==> src/rtl/ts_readout_ctrl.sv <==
// Mic4 temperature sensor sequencer: triggers the front-end, averages 2^AVG_LOG2 samples per
// burst and queues results in an FWFT FIFO. Define TS_CONT_MODE_EN to build periodic bursts.
module ts_readout_ctrl #(
  parameter int TS_COUNT_WIDTH  = 32,
  parameter int WAIT_CYCLES     = 20000,
  parameter int AVG_LOG2        = 2,
  parameter int FIFO_DEPTH_LOG2 = 4
) (
  input  logic                      clk_100MHz,
  input  logic                      RESET,
  input  logic                      start,
  input  logic                      cont_en,
  input  logic [31:0]               period,
  output logic                      pulse_in,
  input  logic [TS_COUNT_WIDTH-1:0] ts_mem_out,
  input  logic                      fifo_rd_en,
  output logic [TS_COUNT_WIDTH-1:0] fifo_dout,
  output logic                      fifo_empty,
  output logic                      fifo_full,
  output logic                      busy,
  output logic                      overflow,
  input  logic                      overflow_clr
);

  localparam int ACC_W  = TS_COUNT_WIDTH + AVG_LOG2;
  localparam int SCNT_W = AVG_LOG2 + 1;
  localparam int WCNT_W = $clog2(WAIT_CYCLES + 1);
  localparam int NSAMP  = 1 << AVG_LOG2;
  localparam int DEPTH  = 1 << FIFO_DEPTH_LOG2;
  localparam int PTR_W  = FIFO_DEPTH_LOG2 + 1;

  typedef enum logic [2:0] {
    S_IDLE, S_TRIG, S_WAIT, S_CAPTURE, S_PUSH, S_GAP
  } state_t;

  state_t              state;
  logic [WCNT_W-1:0]   wait_cnt;
  logic [SCNT_W-1:0]   smp_cnt;
  logic [ACC_W-1:0]    acc;
  logic                trig_req;

`ifdef TS_CONT_MODE_EN
  logic [31:0]         gap_cnt;
  assign trig_req = start | cont_en;
`else
  logic unused_cfg;
  assign unused_cfg = ^{cont_en, period};
  assign trig_req   = start;
`endif

  always_ff @(posedge clk_100MHz or posedge RESET) begin
    if (RESET) begin
      state    <= S_IDLE;
      pulse_in <= 1'b0;
      busy     <= 1'b0;
      wait_cnt <= '0;
      smp_cnt  <= '0;
      acc      <= '0;
`ifdef TS_CONT_MODE_EN
      gap_cnt  <= '0;
`endif
    end else begin
      // NOTE: sequential state uses non-blocking assignments so every register samples
      // pre-edge values; the default below makes pulse_in a single-cycle strobe.
      pulse_in <= 1'b0;
      case (state)
        S_IDLE: begin
          if (trig_req) begin
            state    <= S_TRIG;
            pulse_in <= 1'b1;
            busy     <= 1'b1;
            acc      <= '0;
            smp_cnt  <= '0;
          end
        end
        S_TRIG: begin
          state    <= S_WAIT;
          wait_cnt <= '0;
        end
        S_WAIT: begin
          if (wait_cnt == WCNT_W'(WAIT_CYCLES - 1)) state <= S_CAPTURE;
          else wait_cnt <= wait_cnt + 1'b1;
        end
        S_CAPTURE: begin
          acc     <= acc + ACC_W'(ts_mem_out);
          smp_cnt <= smp_cnt + 1'b1;
          if (smp_cnt == SCNT_W'(NSAMP - 1)) begin
            state <= S_PUSH;
          end else begin
            state    <= S_TRIG;
            pulse_in <= 1'b1;
          end
        end
        S_PUSH: begin
`ifdef TS_CONT_MODE_EN
          if (cont_en) begin
            state   <= S_GAP;
            gap_cnt <= '0;
          end else begin
            state <= S_IDLE;
            busy  <= 1'b0;
          end
`else
          state <= S_IDLE;
          busy  <= 1'b0;
`endif
        end
`ifdef TS_CONT_MODE_EN
        S_GAP: begin
          // Dropping cont_en during the gap ends the sequence instead of starting a burst.
          if (!cont_en) begin
            state <= S_IDLE;
            busy  <= 1'b0;
          end else if (gap_cnt == period) begin
            state    <= S_TRIG;
            pulse_in <= 1'b1;
            acc      <= '0;
            smp_cnt  <= '0;
          end else begin
            gap_cnt <= gap_cnt + 1'b1;
          end
        end
`endif
        default: begin
          state <= S_IDLE;
          busy  <= 1'b0;
        end
      endcase
    end
  end

  // Result FIFO: extra pointer MSB distinguishes full from empty when the low bits match.
  logic [TS_COUNT_WIDTH-1:0] mem [DEPTH];
  logic [PTR_W-1:0]          wr_ptr;
  logic [PTR_W-1:0]          rd_ptr;
  logic                      do_pop;
  logic                      do_push;
  logic                      drop;
  logic [TS_COUNT_WIDTH-1:0] avg_word;

  assign avg_word   = TS_COUNT_WIDTH'(acc >> AVG_LOG2);
  assign fifo_empty = (wr_ptr == rd_ptr);
  assign fifo_full  = (wr_ptr[PTR_W-1] != rd_ptr[PTR_W-1]) &&
                      (wr_ptr[PTR_W-2:0] == rd_ptr[PTR_W-2:0]);
  assign do_pop     = fifo_rd_en && !fifo_empty;
  assign do_push    = (state == S_PUSH) && (!fifo_full || do_pop);
  assign drop       = (state == S_PUSH) && fifo_full && !do_pop;
  assign fifo_dout  = mem[rd_ptr[PTR_W-2:0]];

  always_ff @(posedge clk_100MHz or posedge RESET) begin
    if (RESET) begin
      wr_ptr   <= '0;
      rd_ptr   <= '0;
      overflow <= 1'b0;
      // NOTE: the storage is reset because fifo_dout reads it directly and must be 0 after
      // reset; at this depth the reset fan-out is small.
      for (int i = 0; i < DEPTH; i++) mem[i] <= '0;
    end else begin
      if (do_push) begin
        mem[wr_ptr[PTR_W-2:0]] <= avg_word;
        wr_ptr                 <= wr_ptr + 1'b1;
      end
      if (do_pop) rd_ptr <= rd_ptr + 1'b1;
      if (drop) overflow <= 1'b1;
      else if (overflow_clr) overflow <= 1'b0;
    end
  end

endmodule

==> config.mk <==
export PLATFORM = asap7
export DESIGN_NAME = ts_readout_ctrl
export DESIGN_NICKNAME = d
export VERILOG_FILES = /design/src/rtl/ts_readout_ctrl.sv
export SDC_FILE = /design/constraint.sdc
export NUM_CORES = 1
export LEC_CHECK = 0
export ABC_AREA = 1
export BUFFER_PORTS_ARGS = -buffer_cell BUFx4_ASAP7_75t_R
export CELL_PAD_IN_SITES_DETAIL_PLACEMENT = 0
export CELL_PAD_IN_SITES_GLOBAL_PLACEMENT = 1
export CORE_MARGIN = 2.5
export CORE_UTILIZATION = 47
export CORNER = BC
export CTS_BUF_LIST = BUFx16f_ASAP7_75t_R
export DETAILED_ROUTE_END_ITERATION = 16
export GPL_ROUTABILITY_DRIVEN = 0
export MAX_ROUTING_LAYER = M5
export PLACE_DENSITY = 0.8
export SLEW_MARGIN = 25
export SYNTH_ARGS = -nofsm -noshare
export SYNTH_HDL_FRONTEND = slang
export SYNTH_SLANG_ARGS = --single-unit
==> constraint.sdc <==
# times in ps, capacitances in fF
create_clock -name clk_100MHz -period 1175 [get_ports clk_100MHz]
set_clock_uncertainty 20 [all_clocks]
set_input_delay 58.75 -clock clk_100MHz [delete_from_list [all_inputs] [get_ports clk_100MHz]]
set_output_delay 58.75 -clock clk_100MHz [all_outputs]
set_load 2 [all_outputs]
==> results.yml, run 1 <==
synth:
  yosysTopAreaCell: "DFFASRHQNx1"
  synth_area_per_cell_um2: 0.1442
  yosysMostFrequentCell: "AO21x1"
  synth_area_um2: 470.7
  ys_seq_area_frac: 0.4671
  yosys-top-cells-count: "AO21x1 (625), NAND2x1 (602), DFFASRHQNx1 (580)"
  synthTopCellsByArea: "DFFASRHQNx1 (47%), AO21x1 (12%), NAND2x1 (11%), OA21x2 (11%), OAI21x1 (2.7%)"
  ys_types: 35
  synthCells: 3265
  ys_async_sr_fraction: 1.000
  synth-main-ff-cell: "DFFASRHQNx1"
  synth_seq_cells: 580
  synth_top_area_frac: 0.4671
  ys_warn_count: 1
die:
  die_width_um: 36.65
  initial_core_util: 0.4757
  dieArea_mm2: 0.001343
  die_h_um: 36.65
  coreArea_um2: 989.4
  io_pins: 107
  rows: 116
sta:
  report.final.slew_viol_count: 0
  slew_headroom: 0.01857
  fin_crit_ps: 696.7
  worst_pin_slew_ps: 314.1
  fmax_mhz: 1435
  rsz0062_at_grt: "false"
  hold_viol: 0
  period_share: 0.5929
  tns_ps: 0
  setup_viol: 0
  fin_ws_ps: 478.3
placed_design:
  place_ws_ps: 574.4
  dpl.hpwl_mm: 6.270
  numPortBuffers: 73
setup_path:
  startpoint: "rd_ptr[0]$_DFFE_PP0P_"
  worst-path-max-fanout: 138
  r2r_cells: 8
  r2r_start: "rd_ptr[0]$_DFFE_PP0P_"
  critical_path.reg2reg.endpoint: "rd_ptr[4]$_DFFE_PP0P_"
  rrSetupSlack_ps: 609
  worstPathRequired_ps: 1096
  startpoint_type: "flip-flop"
  crit_arrival_ps: 618
  end_kind: "output pin"
  critPathKind: "flip-flop to output pin"
outcome:
  status: "completed"
pwr:
  max-vdd-ir-drop_v: 0.002542
  p_leak_nw: 284.6
  cellInternalPower_mw: 1.598
  power_frac_seq: 0.273
  powerDensity_mw_per_mm2: 5411
  switching_share: 0.4160
  clockPowerShare: 0.190
  comb_power_share: 0.537
  switching_power_mw: 1.138
detailed_routing:
  vias: 31478
  wl_per_cell_um: 2.608
  via_per_inst: 7.761
  first_pass_iters: 4
  ant_nets: 0
  route.detailed.drc: 0
  drt_wl_total_mm: 10.58
  drtIter0Drc: 699
global_route:
  grt_pass1_vias: 27451
  grt_usage: 0.1190
  overflow: 0
  grt_pass1_wl_mm: 15.95
  grt_max_degree: 139
finish:
  fin_util: 0.5112
  drive_gt1_frac: 0.2292
  synthToLayoutAreaGrowth_pct: 7.450
  nets: 3813
  diodes: 0
run:
  maxCapViolations: 0
clock_network:
  cts.clk_slew.worst_paths_ps: 15
  cts_tree: "done"
  cts-root-buf: "BUFx16f"
  cts_num_sinks: 580
  clockBufferDepth: 3
  h-tree-depth: 1
  clk_latency_ps: 71
  cts_inserted_buffers: 30
min_path:
  worstHoldPathType: "primary input to asynchronous set/reset pin"
[power by group through the flow]
stage | Clock [mW] | Combinational, mW | Sequential, mW
global placement | 0 | 1.47 | 0.762
global route | 0.543 | 1.53 | 0.748
CTS | 0.525 | 1.48 | 0.746
floorplan | 0 | 1.26 | 0.761
detailed placement | 0 | 1.47 | 0.762
finish | 0.520 | 1.47 | 0.746
[metal layers]
layer	GRT usage	vias to the layer above	wire, um
M7	-	-	0
M6	-	0	0
M5	0.008018	0	112
M4	0.01724	103	1085
M3	0.1836	1764	5131
M2	0.2354	18357	4250
M1	-	11254	-
[how the worst max path moves through the flow]
stage               depth (start not counted)  slack, ps            endpoint
floorplan                                   1        539  acc[0]$_DFFE_PP0P_
global placement                            9        574        fifo_dout[7]
detailed placement                          9        574        fifo_dout[7]
CTS                                         9        497        fifo_dout[7]
global route                                9        458        fifo_dout[7]
finish                                      9        478        fifo_dout[7]
[layout make-up]
cell class                 instances  area (um2)
timing repair buffer             117       12.29
fill                            5159       483.6
clock inverter                    24       1.633
sequential                       580       219.9
multi-input combinational       2272       221.0
tie                              580       25.37
inverter                         161       7.188
clock buffer                      31       9.944
tap                              291       8.486
[cells by family (layout without fill, tap and decap cells)]
logic type | Yosys count | in the layout | synth area share
AO/OA/AOI/OAI | 1324 | 1324 | 0.2774
buffers and inverters | 412 | 333 | 0.06335
other | 1 | 580 | 0.00009293
adder cells (fa/ha/maj) | 3 | 3 | 0.0009912
AND/OR/NAND/NOR | 879 | 879 | 0.1685
XOR/XNOR | 66 | 66 | 0.02255
flip-flops | 580 | 580 | 0.4671
[cells in the final DEF (no fill, tap or decap), drive strengths merged, types with 5 or more instances in the layout]
cell type | Yosys | layout
XNOR2 | 24 | 24
AO22 | 9 | 9
NOR2 | 61 | 61
AND4 | 5 | 5
OAI21 | 107 | 107
OA21 | 485 | 485
NAND3 | 12 | 12
AO21 | 625 | 625
NAND2 | 619 | 619
AOI21 | 47 | 47
AO32 | 7 | 7
OAI22 | 43 | 43
AND3 | 59 | 59
DFFASRHQN | 580 | 580
XOR2 | 42 | 42
TIEHI | 1 | 580
BUF | 251 | 148
INV | 161 | 185
AND2 | 117 | 117
[stage by stage]
stage / hold WS, ps / power [mW] / instance area (um2) / cells
floorplan: 17.80 / 2.018 / 496.0 / 3844
global placement: 19.56 / 2.234 / 492.6 / 3990
detailed placement: 19.32 / 2.237 / 492.6 / 3990
CTS: 1.808 / 2.748 / 504.8 / 4053
global route: 6.319 / 2.826 / 505.8 / 4056
finish: 5.329 / 2.736 / 505.8 / 4056
[sequential cells by signal, summed over array words and instances, names as in the netlist, 3 cells and up]
name	flops
wr_ptr	5
state	3
wait_cnt	15
rd_ptr	5
mem	512
smp_cnt	3
acc	34
[timing repair]
item	in CTS	in global routing
gates resized for setup	0	0
setup buffers	0	0
endpoints found under the hold margin	37	0
endpoints found under the setup margin	0	0
hold buffers	8	0
[critical path, stage by stage (launching register included)]
cell,delay [ps]
DFFASRHQNx1,114
BUFx6f,68
INVx3,80
BUFx3,61
AO21x1,39
AO21x1,16
AND2x2,16
AO21x1,17
OAI22x1,16
BUFx4,27
Note: power is estimated with default switching activity, not from simulation.
==> inputs of run 2 (changes only) <==
--- a/config.mk
+++ b/config.mk
@@ -10,13 +10,13 @@
 export CELL_PAD_IN_SITES_DETAIL_PLACEMENT = 0
 export CELL_PAD_IN_SITES_GLOBAL_PLACEMENT = 1
 export CORE_MARGIN = 2.5
-export CORE_UTILIZATION = 47
+export CORE_UTILIZATION = 52
 export CORNER = BC
 export CTS_BUF_LIST = BUFx16f_ASAP7_75t_R
 export DETAILED_ROUTE_END_ITERATION = 16
 export GPL_ROUTABILITY_DRIVEN = 0
 export MAX_ROUTING_LAYER = M5
-export PLACE_DENSITY = 0.8
+export PLACE_DENSITY = 0.84
 export SLEW_MARGIN = 25
 export SYNTH_ARGS = -nofsm -noshare
 export SYNTH_HDL_FRONTEND = slang
==> constraint.sdc (replaced) <==
# times in ps, capacitances in fF
create_clock -name clk_100MHz -period 720 [get_ports clk_100MHz]
set_clock_uncertainty 20 [all_clocks]
set_input_delay 36 -clock clk_100MHz [delete_from_list [all_inputs] [get_ports clk_100MHz]]
set_output_delay 36 -clock clk_100MHz [all_outputs]
set_load 2 [all_outputs]
==> run 2 against run 1 <==
Net effect: the run now ends with slew limit unresolved; critical path depth shrank 1; sequential cell count is the same; register-to-register slack lost 370 ps; highest routed layer unchanged; critical endpoint is now fifo_dout[14]; setup slack lost 270 ps; non-clock buffer count grew 52; first-iteration DRC count grew 14%; design area grew 0.60%; total power grew 64%; final cell count grew 0.89%; wire length shrank 2.2%.
==> results.yml, run 2 (synthesis gave the netlist of run 1 again) <==
finish:
  nFillCells: 4802
  final_cell_mix: "AO21x1 (625), NAND2x1 (602), DFFASRHQNx1 (580), TIEHIx1 (580), OA21x2 (485)"
  nets: 3865
  reg_top3: "mem: 512 flops, acc: 34 flops, wait_cnt: 15 flops"
  design_area_um2: 508.8
  largest_reg_flops: 512
  synthToLayoutAreaGrowth_pct: 8.094
  drive_gt1_frac: 0.2406
  largest-register: "mem"
  diodes: 0
  mostFrequentLayoutCell: "AO21x1"
sta:
  worst_pin_slew_ps: 410.7
  report.final.slew_viol_count: 95
  rsz0062_at_grt: "false"
  hold_viol: 0
  period_share: 0.7159
  setup_viol: 0
  fmax_mhz: 1940
  fin_crit_ps: 515.5
  tns_ps: 0
  slew_headroom: -0.2836
clock_network:
  cts_inserted_buffers: 30
  cts_tree: "done"
  cts.clk_slew.worst_paths_ps: 18
  cts-root-buf: "BUFx16f"
  clockBufferDepth: 3
  cts_num_sinks: 580
  clk_latency_ps: 71
  cts_setup_buffers: 0
  h-tree-depth: 1
die:
  dieArea_mm2: 0.001231
  die_h_um: 35.09
  initial_core_util: 0.5278
  die_width_um: 35.09
  io_pins: 107
  coreArea_um2: 891.7
  rows: 110
setup_path:
  worst-path-max-fanout: 130
  critPathSlowestCell: "AO21x1"
  cp.depth: 8
  slowest_delay_ps: 58
  end_kind: "output pin"
  critPathKind: "flip-flop to output pin"
  r2r_cells: 10
  crit_arrival_ps: 459
  path_buf_inv: 3
  crit_chain: "BUFx3 > BUFx6f > AO21x1 > AO21x1 > AO21x1 > AND2x2 > OAI22x1 > BUFx4"
  path_delay_family: "compound AO/OA/AOI/OAI gates"
  path_common_cell: "AO21x1"
  startpoint_type: "flip-flop"
  worstPathRequired_ps: 664
global_route:
  grt_pass1_vias: 27802
  grt_max_degree: 132
  grt_usage: 0.1283
  grt_pass1_wl_mm: 15.85
  overflow: 0
outcome:
  status: "complete, but fails checks"
  failed_checks: "slew limit"
min_path:
  worstHoldPathType: "primary input to flip-flop"
  hold_depth: 6
detailed_routing:
  vias: 31702
  wl_per_cell_um: 2.529
  wirelength_m2_mm: 4.035
  drt_wl_total_mm: 10.35
  wl_m3_mm: 5.115
  via_per_inst: 7.747
  first_pass_iters: 4
  dr_wl_m4_mm: 1.108
  route.detailed.drc: 0
  ant_nets: 0
  drtIter0Drc: 797
pwr:
  p_leak_nw: 286.6
  switching_share: 0.4126
  powerDensity_mw_per_mm2: 8802
  max-vdd-ir-drop_v: 0.003689
  power_frac_seq: 0.269
  comb_power_share: 0.544
  switching_power_mw: 1.848
  cellInternalPower_mw: 2.630
  clockPowerShare: 0.187
placed_design:
  dpl.hpwl_mm: 6.283
  place_area_um2: 493.0
  numPortBuffers: 73
run:
  maxCapViolations: 0
## run 2: cell types whose count changed in the layout (fill, tap and decap cells not counted), sizes merged
cell / previous run / this run
INV: 185 / 184
BUF: 148 / 200
## run 2: worst reg2reg max path, delay by kind of cell, from the launching register on
family	cells	stage delay (ps)
compound gates	1	18
xor+xnor	1	41
buf+inv	1	83
flops	1	94
simple gates	7	202
## run 2: through the flow
stage               hold slack [ps]  instances  utilization  setup slack [ps]  total power, mW
finish                        6.110       4092       0.5706             204.5            4.479
global route                  4.899       4092       0.5706             233.0            4.626
CTS                        0.009021       4092       0.5706             254.7            4.481
detailed placement            19.35       3978       0.5529             264.5            3.646
global placement              18.81       3978       0.5529             267.1            3.645
floorplan                     10.89       3844            -             106.6            3.293
## run 2: per-layer routing
layer / share of wire / track usage
M2: 0.39 / 0.2510
M3: 0.49 / 0.2017
M4: 0.11 / 0.01864
M5: 0.0084 / 0.007236
M6: 0 / -
M7: 0 / -
## run 2: cell type report
class | count | area, um2 | area share
tap | 276 | 8.048 | 0.01582
clock buffer | 31 | 9.944 | 0.01954
inverter | 161 | 7.188 | 0.01413
multi-input combinational | 2272 | 221.0 | 0.4343
clock inverter | 23 | 1.429 | 0.002808
tie | 580 | 25.37 | 0.04986
timing repair buffer | 169 | 15.97 | 0.03138
sequential | 580 | 219.9 | 0.4321
## run 2: power groups by stage
stage	registers (mW)	clock network, mW	logic, mW
after global routing	1.21	0.875	2.55
after global placement	1.23	0	2.42
after floorplan	1.24	0	2.05
after CTS	1.20	0.842	2.44
final	1.20	0.839	2.44
after detailed placement	1.23	0	2.42
## run 2: repair_timing
action                                 in CTS  in global routing
endpoints found under the hold margin     114                  0
resized for setup                           0                  0
hold buffers                               60                  0
## run 2: final timing paths
check                                         from                       to  slack, ps
max reg2reg                  rd_ptr[2]$_DFFE_PP0P_      mem[10]$_DFFE_PP0P_        242
min reg2reg                wait_cnt[3]$_DFFE_PP0P_  wait_cnt[3]$_DFFE_PP0P_         20
min                                 ts_mem_out[21]      acc[21]$_DFFE_PP0P_          6
max in group asynchronous                    RESET     mem[135]$_DFFE_PP0P_        464
max                          rd_ptr[0]$_DFFE_PP0P_            fifo_dout[14]        205
min in group asynchronous                    RESET     mem[303]$_DFFE_PP0P_          9
==> inputs of run 3 (changes only) <==
--- a/config.mk
+++ b/config.mk
@@ -10,13 +10,13 @@
 export CELL_PAD_IN_SITES_DETAIL_PLACEMENT = 0
 export CELL_PAD_IN_SITES_GLOBAL_PLACEMENT = 1
 export CORE_MARGIN = 2.5
-export CORE_UTILIZATION = 52
+export CORE_UTILIZATION = 47
 export CORNER = BC
 export CTS_BUF_LIST = BUFx16f_ASAP7_75t_R
 export DETAILED_ROUTE_END_ITERATION = 16
 export GPL_ROUTABILITY_DRIVEN = 0
 export MAX_ROUTING_LAYER = M5
-export PLACE_DENSITY = 0.84
+export PLACE_DENSITY = 0.8
 export SLEW_MARGIN = 25
 export SYNTH_ARGS = -nofsm -noshare
 export SYNTH_HDL_FRONTEND = slang
==> constraint.sdc (replaced) <==
# times in ps, capacitances in fF
create_clock -name clk_100MHz -period 470 [get_ports clk_100MHz]
set_clock_uncertainty 20 [all_clocks]
set_input_delay 23.5 -clock clk_100MHz [delete_from_list [all_inputs] [get_ports clk_100MHz]]
set_output_delay 23.5 -clock clk_100MHz [all_outputs]
set_load 2 [all_outputs]
==> run 3 against run 2 <==
Net effect: the flow now finishes without violations; core utilization shrank 4.8 points; total power grew 54%; first-iteration DRC count shrank 7.0%; sequential power grew 53%; sequential cell count is the same; count of clock-buffer cells in the layout is the same; sequential share of layout area shrank 0.66 points.
==> results.yml, run 3 (synthesis gave the netlist of run 1 again) <==
clock_network:
  cts_tree: "done"
  h-tree-depth: 1
  clk_latency_ps: 71
  cts-root-buf: "BUFx16f"
  cts_inserted_buffers: 30
  cts_num_sinks: 580
  cts.clk_slew.worst_paths_ps: 13
  clockBufferDepth: 3
finish:
  largest-register: "mem"
  fin_cells: 4190
  synthToLayoutAreaGrowth_pct: 9.767
  largest_reg_flops: 512
  diodes: 0
  final_cell_mix: "AO21x1 (625), NAND2x1 (602), DFFASRHQNx1 (580), TIEHIx1 (580), OA21x2 (485)"
  mostFrequentLayoutCell: "AO21x1"
  nets: 3949
  drive_gt1_frac: 0.2570
  reg_top3: "mem: 512 flops, acc: 34 flops, wait_cnt: 15 flops"
setup_path:
  worst-path-max-fanout: 116
  r2r_cells: 10
  worstPathRequired_ps: 427
  r2r_start: "rd_ptr[0]$_DFFE_PP0P_"
  end_kind: "output pin"
  startpoint: "rd_ptr[0]$_DFFE_PP0P_"
  crit_chain: "BUFx6f > AO21x1 > AO21x1 > AND2x2 > AO21x1 > OAI22x1 > BUFx4"
  crit_arrival_ps: 354
  slowest_delay_ps: 62
  critPathSlowestCell: "DFFASRHQNx1"
  cp.depth: 7
  path_buf_inv: 2
  path_delay_family: "compound AO/OA/AOI/OAI gates"
  startpoint_type: "flip-flop"
  path_common_cell: "AO21x1"
  critPathKind: "flip-flop to output pin"
placed_design:
  numPortBuffers: 73
  dpl.hpwl_mm: 6.616
  dpl.cell_count: 4027
detailed_routing:
  drt_wl_total_mm: 10.43
  via_per_inst: 7.622
  wl_per_cell_um: 2.489
  drtIter0Drc: 741
  ant_nets: 0
  vias: 31938
  route.detailed.drc: 0
  first_pass_iters: 4
sta:
  setup_viol: 0
  fin_crit_ps: 397.5
  rsz0062_at_grt: "false"
  report.final.slew_viol_count: 0
  slew_headroom: 0.2888
  period_share: 0.8457
  tns_ps: 0
  hold_viol: 0
  worst_pin_slew_ps: 227.6
  fmax_mhz: 2516
global_route:
  grtUsagem4: 0.01569
  overflow: 0
  grt_use_m2: 0.2332
  grt_usage: 0.1185
  busiest_layer: "M2"
  use_m3: 0.1857
  grt_pass1_wl_mm: 16.08
  grt_max_degree: 139
  grt_pass1_vias: 28002
die:
  io_pins: 107
  coreArea_um2: 989.4
  rows: 116
  die_width_um: 36.65
  die_h_um: 36.65
  initial_core_util: 0.4757
  dieArea_mm2: 0.001343
pwr:
  p_leak_nw: 294.6
  powerDensity_mw_per_mm2: 13360
  max-vdd-ir-drop_v: 0.005510
run:
  maxCapViolations: 0
min_path:
  worstHoldPathType: "primary input to asynchronous set/reset pin"
outcome:
  status: "completed"
==> run 3: path summary, 6_finish.rpt <==
path                                         to  slack, ps
setup / recovery                  fifo_dout[24]         73
hold / removal             mem[248]$_DFFE_PP0P_          5
setup reg to reg           mem[179]$_DFFE_PP0P_        103
hold reg to reg            mem[284]$_DFFE_PP0P_         18
max in group asynchronous    mem[5]$_DFFE_PP0P_        290
min in group clk_100MHz      acc[3]$_DFFE_PP0P_          9
==> run 3: area by class of cell <==
| class | count | area (um2) |
|---|---|---|
| flip-flops and latches | 580 | 219.9 |
| well taps | 291 | 8.486 |
| inverters | 161 | 7.261 |
| repair buffers | 253 | 23.17 |
| fillers | 5192 | 472.7 |
| clock inverters | 22 | 1.589 |
| tie cells | 580 | 25.37 |
| clock buffers | 31 | 9.944 |
| multi-input cells | 2272 | 221.0 |
==> run 3: metrics by stage <==
step                      hold WS (ps)  utilization  power [mW]  instance area, um2  setup WS, ps
final                            5.158       0.5222       6.903               516.7         72.53
after CTS                       0.7674       0.5222       6.922               516.7         82.91
after detailed placement         15.78       0.5024       5.577               497.1         115.1
after floorplan                 -1.609            -       5.023               496.0         58.33
after global routing             3.456       0.5222       7.145               516.7         65.54
after global placement           15.30       0.5024       5.574               497.1         115.8
==> run 3: worst min-delay path, cell delays in order <==
cell and delay (ps):
BUFx2 10, BUFx2 12, BUFx4 17, BUFx2 19
INVx11 15
==> run 3: routing by layer <==
| metal | up-vias | wire length [um] |
|---|---|---|
| M6 | 0 | 0 |
| M1 | 11524 | - |
| M7 | - | 0 |
| M4 | 100 | 1022 |
| M5 | 0 | 95 |
| M3 | 1819 | 5121 |
| M2 | 18495 | 4191 |
==> run 3: repair_timing <==
item	in CTS	in global routing
resized for setup	0	0
endpoints found under the hold margin	230	0
setup buffers	0	0
hold buffers	110	0
endpoints found under the setup margin	0	0
==> run 3: power by group <==
part	internal, mW	switching [mW]
clock	0.626	0.674
sequential	1.71	0.119
combinational	1.69	2.08
total	4.03	2.87
